`config.mk`:
```
export PLATFORM = asap7
export DESIGN_NAME = bcd_counter_display
export DESIGN_NICKNAME = d
export VERILOG_FILES = /design/src/rtl/bcd_counter_display.sv
export SDC_FILE = /design/constraint.sdc
export NUM_CORES = 1
export LEC_CHECK = 0
export ABC_AREA = 1
export BUFFER_PORTS_ARGS = -buffer_cell BUFx2_ASAP7_75t_R
export CAP_MARGIN = 25
export CORE_MARGIN = 2.5
export CORE_UTILIZATION = 38
export CORNER = TC
export CTS_CLUSTER_DIAMETER = 5
export DETAILED_ROUTE_END_ITERATION = 16
export HOLD_SLACK_MARGIN = 2.0
export PLACE_DENSITY = 0.57
export SYNTH_ARGS = -nofsm -noshare
export SYNTH_HDL_FRONTEND = slang
export SYNTH_SLANG_ARGS = --single-unit
```
`constraint.sdc`:
```
# times in ps, capacitances in fF
create_clock -name clk -period 370 [get_ports clk]
set_clock_uncertainty 10 [all_clocks]
set_input_delay 111 -clock clk [delete_from_list [all_inputs] [get_ports clk]]
set_output_delay 111 -clock clk [all_outputs]
set_load 1 [all_outputs]
```
`src/rtl/bcd_counter_display.sv`:
```
// Multi-digit BCD up/down counter with prescaler, synchronous load, wrap pulse
// and registered active-low seven-segment outputs with optional leading-zero blanking.
module bcd_counter_display #(
  parameter int DIGITS   = 3,
  parameter int PRESCALE = 5_000_000
) (
  input  logic                  clk,
  input  logic                  reset,
  input  logic                  run,
  input  logic                  up,
  input  logic                  load,
  input  logic [4*DIGITS-1:0]   load_value,
  input  logic                  blank_lz,
  output logic [4*DIGITS-1:0]   bcd,
  output logic [8*DIGITS-1:0]   hex,
  output logic                  wrap
);

  localparam int PW = $clog2(PRESCALE);
  localparam logic [PW-1:0] PS_LAST = PW'(PRESCALE - 1);

  logic [PW-1:0]       prescale_cnt;
  logic                step;
  logic [4*DIGITS-1:0] next_bcd;
  logic                carry;
  logic [8*DIGITS-1:0] hex_next;
  logic                higher_zero;

  function automatic logic [4*DIGITS-1:0] saturate(input logic [4*DIGITS-1:0] v);
    logic [4*DIGITS-1:0] r;
    r = v;
    for (int i = 0; i < DIGITS; i++) begin
      if (v[4*i +: 4] > 4'd9) r[4*i +: 4] = 4'd9;
    end
    return r;
  endfunction

  function automatic logic [7:0] seg7(input logic [3:0] d);
    logic [7:0] s;
    case (d)
      4'd0:    s = 8'hC0;
      4'd1:    s = 8'hF9;
      4'd2:    s = 8'hA4;
      4'd3:    s = 8'hB0;
      4'd4:    s = 8'h99;
      4'd5:    s = 8'h92;
      4'd6:    s = 8'h82;
      4'd7:    s = 8'hF8;
      4'd8:    s = 8'h80;
      4'd9:    s = 8'h90;
      default: s = 8'hFF;
    endcase
    return s;
  endfunction

  // Prescaler is held at zero while stopped or loading, so the next step is a full period away.
  always_ff @(posedge clk) begin
    if (reset) begin
      prescale_cnt <= '0;
    end else if (load || !run) begin
      prescale_cnt <= '0;
    end else if (prescale_cnt == PS_LAST) begin
      prescale_cnt <= '0;
    end else begin
      prescale_cnt <= prescale_cnt + 1'b1;
    end
  end

  assign step = run && !load && (prescale_cnt == PS_LAST);

  // Ripple carry/borrow; a carry surviving past the top digit is exactly the wrap condition.
  always_comb begin
    next_bcd = bcd;
    carry    = 1'b1;
    for (int i = 0; i < DIGITS; i++) begin
      if (carry) begin
        if (up) begin
          if (bcd[4*i +: 4] == 4'd9) begin
            next_bcd[4*i +: 4] = 4'd0;
          end else begin
            next_bcd[4*i +: 4] = bcd[4*i +: 4] + 4'd1;
            carry = 1'b0;
          end
        end else begin
          if (bcd[4*i +: 4] == 4'd0) begin
            next_bcd[4*i +: 4] = 4'd9;
          end else begin
            next_bcd[4*i +: 4] = bcd[4*i +: 4] - 4'd1;
            carry = 1'b0;
          end
        end
      end
    end
  end

  always_ff @(posedge clk) begin
    if (reset) begin
      bcd  <= '0;
      wrap <= 1'b0;
    end else if (load) begin
      bcd  <= saturate(load_value);
      wrap <= 1'b0;
    end else if (step) begin
      bcd  <= next_bcd;
      wrap <= carry;
    end else begin
      wrap <= 1'b0;
    end
  end

  // Scan from the top digit down so higher_zero tracks "this digit and all above are zero".
  always_comb begin
    hex_next    = '1;
    higher_zero = 1'b1;
    for (int i = DIGITS - 1; i >= 0; i--) begin
      higher_zero = higher_zero && (bcd[4*i +: 4] == 4'd0);
      if (blank_lz && (i > 0) && higher_zero) begin
        hex_next[8*i +: 8] = 8'hFF;
      end else begin
        hex_next[8*i +: 8] = seg7(bcd[4*i +: 4]);
      end
    end
  end

  always_ff @(posedge clk) begin
    if (reset) begin
      hex <= '1;
    end else begin
      hex <= hex_next;
    end
  end

endmodule
```
== Word level (Yosys, flattened, before mapping) ==
Memory sizes are Yosys's and may differ from the RTL's. A register that Yosys moved wholly into a read port is not among the register bits.
Index checks and enable logic that the tools add are counted.
W data, S select, Z words.

* Register bits after elaboration: 60
* Bits in read-only memories: 336
* Input port bits: 18
* Output and inout bits: 37
* Word-level logic and storage cells: 73
* Memories kept: 3

* Add/sub/neg operators: 7
* $lt $le $gt $ge: 3
* Equality and inequality tests: 4
* Muxes and demuxes: 26
* Bitwise operators: 2
* Reductions and logical operators: 20

{| class="wikitable"
|+ Memory list
! name !! depth !! width !! read ports !! clocked after memory_dff !! write ports !! line !! source
|-
| (no name shown) || 16 || 7 || 1 || 1 || 0 || 40 || <nowiki>case (d)</nowiki>
|-
| (no name shown) || 16 || 7 || 1 || 1 || 0 || 40 ||
|-
| (no name shown) || 16 || 7 || 1 || 1 || 0 || 40 ||
|}

{| class="wikitable"
|+ Operators by type and width
! operator !! count
|-
| $mux W4 || 14
|-
| $mux W12 || 2
|-
| $add A23 B1 Y23 const B || 1
|-
| $eq A23 B23 Y1 const B || 1
|-
| $add A4 B1 Y4 const B || 3
|-
| $eq A4 B4 Y1 const B || 3
|-
| $gt A4 B4 Y1 const B || 3
|-
| $logic_not A4 Y1 || 3
|-
| $sub A4 B1 Y4 const B || 3
|-
| $mux W1 || 10
|-
| $reduce_bool A2 Y1 || 3
|-
| $logic_and A1 B1 Y1 || 5
|-
| $reduce_and A2 Y1 || 2
|-
| $reduce_or A2 Y1 || 2
|-
| $reduce_or A4 Y1 || 1
|-
| $reduce_or A3 Y1 || 1
|-
| $logic_not A1 Y1 || 2
|-
| $not A1 Y1 || 2
|-
| $logic_or A1 B1 Y1 || 1
|}

== Depth between registers and ports, before layout ==
Gate-level depths: netlist (run 1).

* Depth after elaboration: 7
* Gate-level depth with buffers: 10
* Mapped depth without buffers: 9

== Least setup slack after synthesis (run 1) ==
No wires, ideal clock.

* Kind: input-to-reg
* Start: in load
* End: reg bcd[10]
* Library setup time: 20.5 ps
* Arrival time: 278.4 ps
* Required time: 339.5 ps
* Slack: 61.1 ps
* Stages: 7
* Buffers on the path: 3
* Cell sequence: BUFx3 -> INVx1 -> BUFx3 -> BUFx5 -> OAI21x1 -> AND2x2 -> NOR2x2

* Cells in the longest elaborated chain, start to end: 5
* Elaborated cells between the ends (all ways): 7
* Classes of those cells: mux: 1; reduce/logical: 6

{| class="wikitable"
|+ RTL lines
! item !! line !! source
|-
| start: declaration || 11 || <nowiki>input logic load,</nowiki>
|-
| $logic_not A1 Y1 || 69 || <nowiki>assign step = run && !load && (prescale_cnt == PS_LAST);</nowiki>
|-
| $logic_and A1 B1 Y1 (2 in a row) || 69 ||
|-
| $reduce_bool A2 Y1 (no source line) || - ||
|-
| $reduce_and A2 Y1 (no source line) || - ||
|-
| end signal: assignment || 101 || <nowiki>bcd <= saturate(load_value);</nowiki>
|-
| end signal: assignment || 104 || <nowiki>bcd <= next_bcd;</nowiki>
|-
| end: declaration || 14 || <nowiki>output logic [4*DIGITS-1:0] bcd,</nowiki>
|}

Parallel ways exist; a longest one is shown, timed or not.
A chain may end at the register's enable or synchronous reset.

== Worst setup path in the final report (run 1) ==
* Start: reg bcd[3]
* End: out bcd[3]

No word-level cell between the ends.

==> results of run 1 <==
==> stage by stage <==
step | utilization | instance area [sq um] | hold slack [ps]
2_1_floorplan | - | 52.3 | 47.4
3_3_place_gp | 0.429 | 56.7 | 50.6
3_5_place_dp | 0.429 | 56.7 | 50.2
4_1_cts | 0.443 | 58.6 | 51.1
5_1_grt | 0.443 | 58.6 | 51.8
6_report | 0.443 | 58.6 | 50.3
==> kinds of logic after synthesis <==
group,after synthesis
compound gates,89
simple gates,197
buf+inv,96
other cells,1
xor+xnor,10
flops,57
==> Yosys cell counts, types with 2 or more instances <==
| cell | n |
|---|---|
| BUFx2 | 6 |
| OR2x2 | 2 |
| XOR2x2 | 10 |
| DFFHQNx1 | 57 |
| NAND2x2 | 7 |
| OA21x2 | 13 |
| AND2x2 | 20 |
| NAND3x1 | 3 |
| AOI21x1 | 18 |
| INVx2 | 12 |
| NOR2x1 | 54 |
| BUFx6f | 6 |
| NAND2x1 | 52 |
| AO21x1 | 31 |
| AND4x1 | 2 |
| AO21x2 | 3 |
| OAI21x1 | 21 |
| INVx1 | 62 |
| AND3x1 | 24 |
| OR3x1 | 17 |
| BUFx3 | 6 |
| NOR2x2 | 10 |
| AND2x4 | 3 |
==> worst paths after layout <==
path / startpoint / to / slack [ps] / cells past startpoint
worst max-delay path: bcd[3] / bcd[3] / 30 / 2
worst min-delay path: prescale_cnt[20] / prescale_cnt[20] / 50 / 1
worst max register to register: prescale_cnt[0] / bcd[3] / 57 / 8
worst min register to register: prescale_cnt[20] / prescale_cnt[20] / 50 / 1
==> sequential cells by signal (all words and copies together) (netlist names) <==
name          count
prescale_cnt     23
hex              21
bcd              12
wrap              1
==> metal layers <==
layer  global-route usage  routed length (um)
M6                      0                   0
M2                 0.0856                 379
M7                      0                   0
M5                 0.0258                  64
M4                 0.0176                  65
M3                 0.0853                 469
==> layout make-up <==
type,count,area [sq um]
multi-input combinational,296,29.8
fill,703,73.7
timing repair buffer,55,4.07
inverter,76,3.59
sequential,57,16.6
clock buffer,16,1.91
tie,3,0.131
tap,84,2.45
==> critical path, stage by stage (launching register included) <==
cell      delay [ps]
DFFHQNx1          76
INVx1             47
BUFx2             32
==> where the power goes <==
| group | switching, W | leakage [nW] | internal [W] |
|---|---|---|---|
| logic | 0.0000534 | 33.0 | 0.0000473 |
| registers | 0.00000961 | 12.7 | 0.000198 |
| clock network | 0.0000660 | 2.40 | 0.0000922 |
| total | 0.000129 | 48.1 | 0.000338 |
==> summary.md, run 1 <==
| Metric | Value |
|---|---|
| Area contributors post-synth | `DFFHQNx1 (32%), NOR2x1 (9.1%), NAND2x1 (8.7%), AO21x1 (5.2%), INVx1 (5.2%)` |
| Buffer depth of the longest clock path | `2` |
| Max_cap viols | `0` |
| Final std cells w/o fill | `587` |
| Final WS setup | `30.1 ps` |
| CP Launch Type | `flop` |
| Final GP Congestion | `between 0.5 and 0.6` |
| H-tree Lvls | `3` |
| CTS tree | `done` |
| Die Y | `between 15 and 20 um` |
| Clock root buffer | `BUFx4` |
| Async SR Flop Fraction | `0` |
| Initial Utilization | `0.394` |
| Core area | `approximately 130 sq um` |
| Adder-cell share of the synthesized area | `0` |
| Pre-CTS WS | `36.6 ps` |
| Top FF cell, synth | `DFFHQNx1` |
| Pin slew with the least headroom to its limit | `107 ps` |
| WP data required | `249 ps` |
| XOR/XNOR share of the synthesized area | `0.0307` |
| HPWL Detailed | `813 um` |
| Min-Delay Path Class | `reg2reg` |
| Vias | `3422` |
| Type of the worst setup path | `reg2out` |
| Status | `completed` |
| Largest net degree at the start of global routing | `21` |
| Clock slew at reported path FFs | `19 ps` |
| Max VDD drop | `around 1800 uV` |
| DRT antenna net count | `0` |
| RSZ-0062 raised after global routing | `false` |
| Post-synthesis simple-gate area fraction | `0.362` |
| Commonest non-fill, non-tap cell in the layout | `INVx1` |
| Routed WL | `between 900 and 1000 um` |
| Clock buffer count from CTS | `9` |
| Commonest cells after routing, fill and taps aside | `INVx1 (62), DFFHQNx1 (57), NOR2x1 (54)` |
| Sink Count | `57` |
| Total Power | `0.000467 W` |
| Setup Fix Bufs, Post-CTS | `0` |
| Syn. warnings | `2` |
| Ant. Diodes | `0` |
| DRT iter0 DRCs | `55` |
| Static Leak | `48.1 nW` |
| Area leader, netlist | `DFFHQNx1` |
| Top-area cell type share of the netlist area | `0.319` |
| Detailed Routing Iterations Pass 1 | `4` |
| Max-slew headroom | `0.666` |
| Highest fanout seen on the critical path | `7` |
| Die area | `279 sq um` |
| Synth Cell Area | `52.2 sq um` |
| Main combinational cell family by area after synthesis | `simple AND/OR/NAND/NOR gates` |
| Grt ovf | `0` |
| CP arrival | `219 ps` |
| Layout net count | `516` |
| Die X | `between 15 and 20 um` |
| Post-synthesis sequential area ratio | `0.319` |
| Fraction of the mapped netlist area in compound gates | `0.179` |
| PD cells | `7960 mW/mm^2` |
| Proportion of layout cells with a drive suffix above 1 | `0.308` |
| IO Pins | `55` |
| Port bufs | `between 50 and 60` |
| Number of global-route vias before repair | `3247` |
| Final min period | `340 ps` |
| Syn Inst Count | `450` |
| Hold Vio Cnt, Final | `0` |
| Flops & latches, synth | `57` |
| DRC | `0` |
| Later-pin clock latency in the skew report | `63 ps` |
| Drt wl/cell | `1.67 um` |
| Final period util | `0.919` |
| Post-Syn Area per Cell | `0.116 sq um` |
| P&R area growth vs syn | `12.4%` |
| Cell Rows | `42` |
| CP endpoint kind | `primary output` |
| First-pass GRT wire length | `1560 um` |
| Fmax | `approximately 2900 MHz` |
| TNS Setup | `0 ps` |
| CTS resizes | `0` |
| GRT Total Usage | `0.0438` |
| Slew Viols, Final | `0` |
| Post-synth cell types | `34` |
| Via density | `just under 6` |
| Post-placement cell count | `571` |
| Post-CTS Hold Buffers | `0` |
| Final setup viols | `0` |
(Power assumes the default switching activity.)
==> run 2, diff against run 1 <==
--- a/config.mk
+++ b/config.mk
@@ -8,6 +8,7 @@
 export ABC_AREA = 1
 export BUFFER_PORTS_ARGS = -buffer_cell BUFx2_ASAP7_75t_R
 export CAP_MARGIN = 25
+export CORE_ASPECT_RATIO = 0.75
 export CORE_MARGIN = 2.5
 export CORE_UTILIZATION = 38
 export CORNER = TC
@@ -15,6 +16,7 @@
 export DETAILED_ROUTE_END_ITERATION = 16
 export HOLD_SLACK_MARGIN = 2.0
 export PLACE_DENSITY = 0.57
+export RECOVER_POWER = 100
 export SYNTH_ARGS = -nofsm -noshare
 export SYNTH_HDL_FRONTEND = slang
 export SYNTH_SLANG_ARGS = --single-unit
==> run 2 against run 1 <==
Total power down 2.0%. Die area up 0.44%. Sequential power about the same. Non-clock buffer count up 2. Final cell count down 1.9%. Register-to-register slack worse by 26 ps. Fmax down 0.53%. Critical path type unchanged.
==> summary.md, run 2 (synthesis results as in run 1) <==
| Metric | Value |
|---|---|
| Status | `completed (unchanged)` |
| CTS tree | `done (unchanged)` |
| Top layer reached by signal wires | `M5 (unchanged)` |
| Die area | `281 sq um (was 279 sq um)` |
| TNS Setup | `0 ps (unchanged)` |
| Proportion of layout cells with a drive suffix above 1 | `0.276 (was 0.308)` |
| Clock slew at reported path FFs | `20 ps (was 19 ps)` |
| Grt ovf | `0 (unchanged)` |
| Drt wl/cell | `1.75 um (was 1.67 um)` |
| CP arrival | `221 ps (was 219 ps)` |
| Ant. Diodes | `0 (unchanged)` |
| Flip-flop count of the largest register after layout | `23 (unchanged)` |
| Total Power | `0.000457 W (was 0.000467 W)` |
| DRT antenna net count | `0 (unchanged)` |
| WP data required | `249 ps (about the same)` |
| Post-CTS Hold Buffers | `0 (unchanged)` |
| Initial Utilization | `0.399 (was 0.394)` |
| DRC | `0 (unchanged)` |
| DRT iter0 DRCs | `29 (was 55)` |
| Later-pin clock latency in the skew report | `63 ps (about the same)` |
| Final period util | `0.923 (was 0.919)` |
| M4 Routed Length | `113 um (was 65 um)` |
| Highest fanout seen on the critical path | `8 (was 7)` |
| Clock root buffer | `BUFx4 (unchanged)` |
| Core area | `131 sq um (was 132 sq um)` |
| Final hold slack | `49.7 ps (was 50.3 ps)` |
| Static Leak | `47.4 nW (was 48.1 nW)` |
| Die X | `18.5 um (was 16.7 um)` |
| Hold Vio Cnt, Final | `0 (unchanged)` |
| RSZ-0062 raised after global routing | `false (unchanged)` |
| M2 Routed Length | `444 um (was 379 um)` |
| CP endpoint kind | `primary output (unchanged)` |
| Detailed Routing Iterations Pass 1 | `4 (unchanged)` |
| Buffer depth of the longest clock path | `2 (unchanged)` |
| Worst R2R Setup Slack | `30 ps (was 57 ps)` |
| CP Launch Type | `flop (unchanged)` |
| P&R area growth vs syn | `10.5% (was 12.4%)` |
| Number of global-route vias before repair | `3327 (was 3247)` |
| H-tree Lvls | `3 (unchanged)` |
| Max-slew headroom | `0.495 (was 0.666)` |
| HPWL Detailed | `819 um (was 813 um)` |
| Vias | `3502 (was 3422)` |
| Pin slew with the least headroom to its limit | `162 ps (was 107 ps)` |
| Largest net degree at the start of global routing | `21 (unchanged)` |
| Setup Fix Bufs, Post-CTS | `0 (unchanged)` |
| Cell Rows | `36 (was 42)` |
| Clock buffer count from CTS | `9 (unchanged)` |
| M3 wire length | `417 um (was 469 um)` |
| Final GP Congestion | `0.521 (was 0.528)` |
| Routed WL | `1010 um (was 979 um)` |
| Largest Register | `prescale_cnt (unchanged)` |
| First-pass GRT wire length | `1670 um (was 1560 um)` |
| Commonest cells after routing, fill and taps aside | `INVx1 (71), NOR2x1 (57), DFFHQNx1 (57) (was INVx1 (62), DFFHQNx1 (57), NOR2x1 (54))` |
| Slew Viols, Final | `0 (unchanged)` |
| Port bufs | `51 (unchanged)` |
| Final min period | `342 ps (was 340 ps)` |
| Final std cells w/o fill | `576 (was 587)` |
| Max VDD drop | `1870 uV (was 1760 uV)` |
| Layout net count | `518 (was 516)` |
| Post-placement cell count | `561 (was 571)` |
| Top flop regs | `prescale_cnt: 23 flops, hex: 21 flops, bcd: 12 flops (unchanged)` |
| Die Y | `15.1 um (was 16.7 um)` |
| Sink Count | `57 (unchanged)` |
| Fmax | `2930 MHz (was 2940 MHz)` |
| GRT Total Usage | `0.0464 (was 0.0438)` |
| PD cells | `7940 mW/mm^2 (was 7960 mW/mm^2)` |
| IO Pins | `55 (unchanged)` |
| Min-Delay Path Class | `reg2reg (unchanged)` |
| CTS resizes | `0 (unchanged)` |
| Type of the worst setup path | `reg2out (unchanged)` |
| Max_cap viols | `0 (unchanged)` |
| Via density | `6.08 (was 5.83)` |
| Final setup viols | `0 (unchanged)` |
| Commonest non-fill, non-tap cell in the layout | `INVx1 (unchanged)` |
==> run 2: cell count changes in the layout (fill, tap and decap cells not counted), moves of 2 or more <==
cell,change
BUFx4f,-2
INVx1,+9
BUFx3,+2
NOR2x1,+3
INVx2,-8
NAND2x1,+3
NOR2x2,-3
NAND2x2,-3
==> run 2: path summary, 6_finish.rpt <==
check / startpoint / to / cells after the start
worst min register to register: prescale_cnt[20] / prescale_cnt[20] / 1
worst min-delay path: prescale_cnt[20] / prescale_cnt[20] / 1
worst max register to register: prescale_cnt[0] / prescale_cnt[19] / 7
worst max-delay path: bcd[0] / bcd[0] / 2
==> run 2: where the power goes <==
| group | internal [W] | switching, W | total, W |
|---|---|---|---|
| clock network | 0.0000835 | 0.0000663 | 0.000150 |
| registers | 0.000198 | 0.00000907 | 0.000207 |
| logic | 0.0000470 | 0.0000533 | 0.000100 |
| total | 0.000329 | 0.000129 | 0.000457 |
==> run 2: critical path: stages (launching register included) <==
cell and delay (ps):
DFFHQNx1 83, INVx1 42, BUFx2 32
==> run 2: per-layer routing <==
metal | vias up | GRT usage
M7 | - | 0
M6 | 0 | 0
M4 | 39 | 0.0302
M5 | 0 | 0.0120
M3 | 151 | 0.0775
M1 | 1497 | -
M2 | 1815 | 0.108
==> run 2: layout make-up <==
cell class              count  area (sq um)
fillers                   725          73.1
multi-input cells         296          29.3
flip-flops and latches     57          16.6
repair buffers             57          4.24
inverters                  76          3.44
well taps                  72          2.10
clock buffers              14          1.68
tie cells                   3         0.131
clock inverters             1        0.0729
==> run 2: through the flow <==
stage	instance area, sq um	util	worst slack (ps)
final	57.6	0.441	28.3
after global placement	56.5	0.433	40.6
after floorplan	52.3	-	61.1
after detailed placement	56.5	0.433	35.4
after CTS	58.3	0.446	26.0
after global routing	57.6	0.441	13.2
==> run 3, diff against run 2 <==
==> constraint.sdc (replaced) <==
# times in ps, capacitances in fF
create_clock -name clk -period 420 [get_ports clk]
set_clock_uncertainty 10 [all_clocks]
set_input_delay 126 -clock clk [delete_from_list [all_inputs] [get_ports clk]]
set_output_delay 126 -clock clk [all_outputs]
set_load 1 [all_outputs]
==> run 3 against run 2 <==
Sequential power shrank 12%. Final cell count shrank 0.52%. Largest cell class unchanged. Design area is essentially flat. Critical path depth is the same. Wire length grew 0.79%. Via count shrank 1.3%. Non-clock buffer count shrank 3. First-iteration DRC count grew 52%. Clock power shrank 3%. Sequential share of layout area is essentially flat. Register-to-register slack gained 22 ps. Critical path type unchanged. Clock-buffer cell count grew 1.
==> summary.md, run 3 (synthesis results as in run 1) <==
| Metric | Value |
|---|---|
| Ant. Diodes | `0 (unchanged)` |
| Highest fanout seen on the critical path | `7 (was 8)` |
| Final min period | `371 ps` |
| WP data required | `284 ps (was 249 ps)` |
| Worst flop-to-flop path startpoint | `prescale_cnt[0] (unchanged)` |
| Status | `completed (unchanged)` |
| Max-slew headroom | `0.530 (was 0.495)` |
| Die area | `281 sq um (unchanged)` |
| CTS resizes | `0 (unchanged)` |
| Drt wl/cell | `1.77 um (was 1.75 um)` |
| Sw Share | `0.273 (was 0.281)` |
| Flip-flop count of the largest register after layout | `23 (unchanged)` |
| DRT antenna net count | `0 (unchanged)` |
| Cell Rows | `36 (unchanged)` |
| Routed WL | `1020 um (was 1010 um)` |
| Final setup viols | `0 (unchanged)` |
| Post-placement cell count | `558 (was 561)` |
| Clock slew at reported path FFs | `20 ps (about the same)` |
| Top flop regs | `prescale_cnt: 23 flops, hex: 21 flops, bcd: 12 flops (unchanged)` |
| Largest net degree at the start of global routing | `21 (unchanged)` |
| Max VDD drop | `1800 uV (was 1870 uV)` |
| Layout net count | `515 (was 518)` |
| Min-Delay Path Class | `reg2reg (unchanged)` |
| Proportion of layout cells with a drive suffix above 1 | `0.265 (was 0.276)` |
| Post-CTS Hold Buffers | `0 (unchanged)` |
| Commonest cells after routing, fill and taps aside | `INVx1 (73), NOR2x1 (58), DFFHQNx1 (57) (was INVx1 (71), NOR2x1 (57), DFFHQNx1 (57))` |
| PD cells | `7230 mW/mm^2 (was 7940 mW/mm^2)` |
| Fmax | `2700 MHz` |
| DRC | `0 (unchanged)` |
| Register share of total power | `0.438 (was 0.453)` |
| Clock power share | `0.350 (was 0.327)` |
| Number of global-route vias before repair | `3278 (was 3327)` |
| Hold Vio Cnt, Final | `0 (unchanged)` |
| CTS tree | `done (unchanged)` |
| Setup Fix Bufs, Post-CTS | `0 (unchanged)` |
| CP arrival | `235 ps (was 221 ps)` |
| Grt ovf | `0 (unchanged)` |
| RSZ-0062 raised after global routing | `false (unchanged)` |
| Sink Count | `57 (unchanged)` |
| Int Pwr | `0.000303 W (was 0.000329 W)` |
| R2R Path End | `prescale_cnt[13] (was prescale_cnt[19])` |
| Static Leak | `47.2 nW (was 47.4 nW)` |
| Later-pin clock latency in the skew report | `62 ps (was 63 ps)` |
| Via density | `6.03 (was 6.08)` |
| Commonest non-fill, non-tap cell in the layout | `INVx1 (unchanged)` |
| HPWL Detailed | `821 um (was 819 um)` |
| Clock root buffer | `BUFx4 (unchanged)` |
| Largest Register | `prescale_cnt (unchanged)` |
| Port bufs | `51 (unchanged)` |
| Die X | `18.5 um (unchanged)` |
| Max_cap viols | `0 (unchanged)` |
| Reg2reg path depth | `8 (was 7)` |
| Final period util | `0.883` |
| H-tree Lvls | `3 (unchanged)` |
| DRT iter0 DRCs | `44 (was 29)` |
| Slowest cell on crit path | `DFFHQNx1 (unchanged)` |
| Core area | `131 sq um (unchanged)` |
| Pin slew with the least headroom to its limit | `151 ps (was 162 ps)` |
| Clock buffer count from CTS | `9 (unchanged)` |
| First-pass GRT wire length | `1620 um (was 1670 um)` |
| Die Y | `15.1 um (unchanged)` |
| Setup crit end | `bcd[11] (was bcd[0])` |
| Crit-path cells | `INVx1 -> BUFx2 (unchanged)` |
| CP endpoint kind | `primary output (unchanged)` |
| Net switching power | `0.000114 W (was 0.000129 W)` |
| Vias | `3457 (was 3502)` |
| IO Pins | `55 (unchanged)` |
| Worst R2R Setup Slack | `52 ps (was 30 ps)` |
| Slew Viols, Final | `0 (unchanged)` |
| Final GP Congestion | `0.520 (was 0.521)` |
| Final std cells w/o fill | `573 (was 576)` |
| Combinational Power Share | `0.211 (was 0.219)` |
| Initial Utilization | `0.399 (unchanged)` |
| Type of the worst setup path | `reg2out (unchanged)` |
| TNS Setup | `0 ps (unchanged)` |
| Detailed Routing Iterations Pass 1 | `3 (was 4)` |
| P&R area growth vs syn | `10.4% (was 10.5%)` |
| Max stage delay on crit path | `83 ps (about the same)` |
| CP Launch Type | `flop (unchanged)` |
| Buffer depth of the longest clock path | `2 (unchanged)` |
| Critical Path Start | `bcd[11] (was bcd[0])` |
| GRT Total Usage | `0.0454 (was 0.0464)` |
-- run 3: cell count changes in the layout (fill, tap and decap cells not counted), moves of 2 or more --
cell / previous run / this run
BUFx4f: 0 / 3
INVx2: 4 / 2
BUFx10: 3 / 1
BUFx3: 6 / 3
INVx1: 71 / 73
-- run 3: worst min path at each step --
stage / start / end / slack [ps] / depth (start not counted)
floorplan: prescale_cnt[20] / prescale_cnt[20] / 47 / 1
global placement: prescale_cnt[20] / prescale_cnt[20] / 50 / 1
detailed placement: prescale_cnt[20] / prescale_cnt[20] / 50 / 1
CTS: prescale_cnt[20] / prescale_cnt[20] / 50 / 1
global route: prescale_cnt[20] / prescale_cnt[20] / 52 / 1
finish: prescale_cnt[20] / prescale_cnt[20] / 50 / 1
-- run 3: power groups by stage --
stage	clock network, W	registers [W]	logic [W]
global placement	0	0.000189	0.0000908
CTS	0.000149	0.000183	0.0000906
finish	0.000146	0.000183	0.0000879
global route	0.000155	0.000183	0.0000937
floorplan	0	0.000185	0.0000755
detailed placement	0	0.000189	0.0000903
-- run 3: layout make-up --
class,instances,area [sq um]
Fill cell,693,73.1
Multi-Input combinational cell,296,29.4
Sequential cell,57,16.6
Timing Repair Buffer,54,3.98
Inverter,76,3.41
Tap cell,72,2.10
Clock buffer,15,1.98
Tie cell,3,0.131
-- run 3: critical path, delay by kind of cell, from the launching register on --
| kind | cells | cell delay, ps |
|---|---|---|
| buffers and inverters | 2 | 88 |
| flip-flops | 1 | 83 |
-- run 3: through the flow --
stage                     worst slack (ps)  total power, W  hold slack [ps]  cell area, sq um  utilization
final                                 49.2        0.000416             49.7              57.6        0.441
after global routing                  28.0        0.000431             52.2              57.6        0.441
after CTS                             61.1        0.000423             50.3              58.2        0.446
after detailed placement              54.9        0.000280             50.0              56.3        0.431
after global placement                59.8        0.000280             50.4              56.3        0.431
after floorplan                       96.1        0.000261             47.4              52.3            -
-- run 3: layer usage --
metal / share of wire / track usage / routed length (um) / up-vias
M1: - / - / - / 1490
M2: 0.46 / 0.108 / 470 / 1787
M3: 0.41 / 0.0755 / 421 / 141
M4: 0.086 / 0.0255 / 87 / 39
M5: 0.035 / 0.0149 / 36 / 0
M6: 0 / 0 / 0 / 0
M7: 0 / 0 / 0 / -
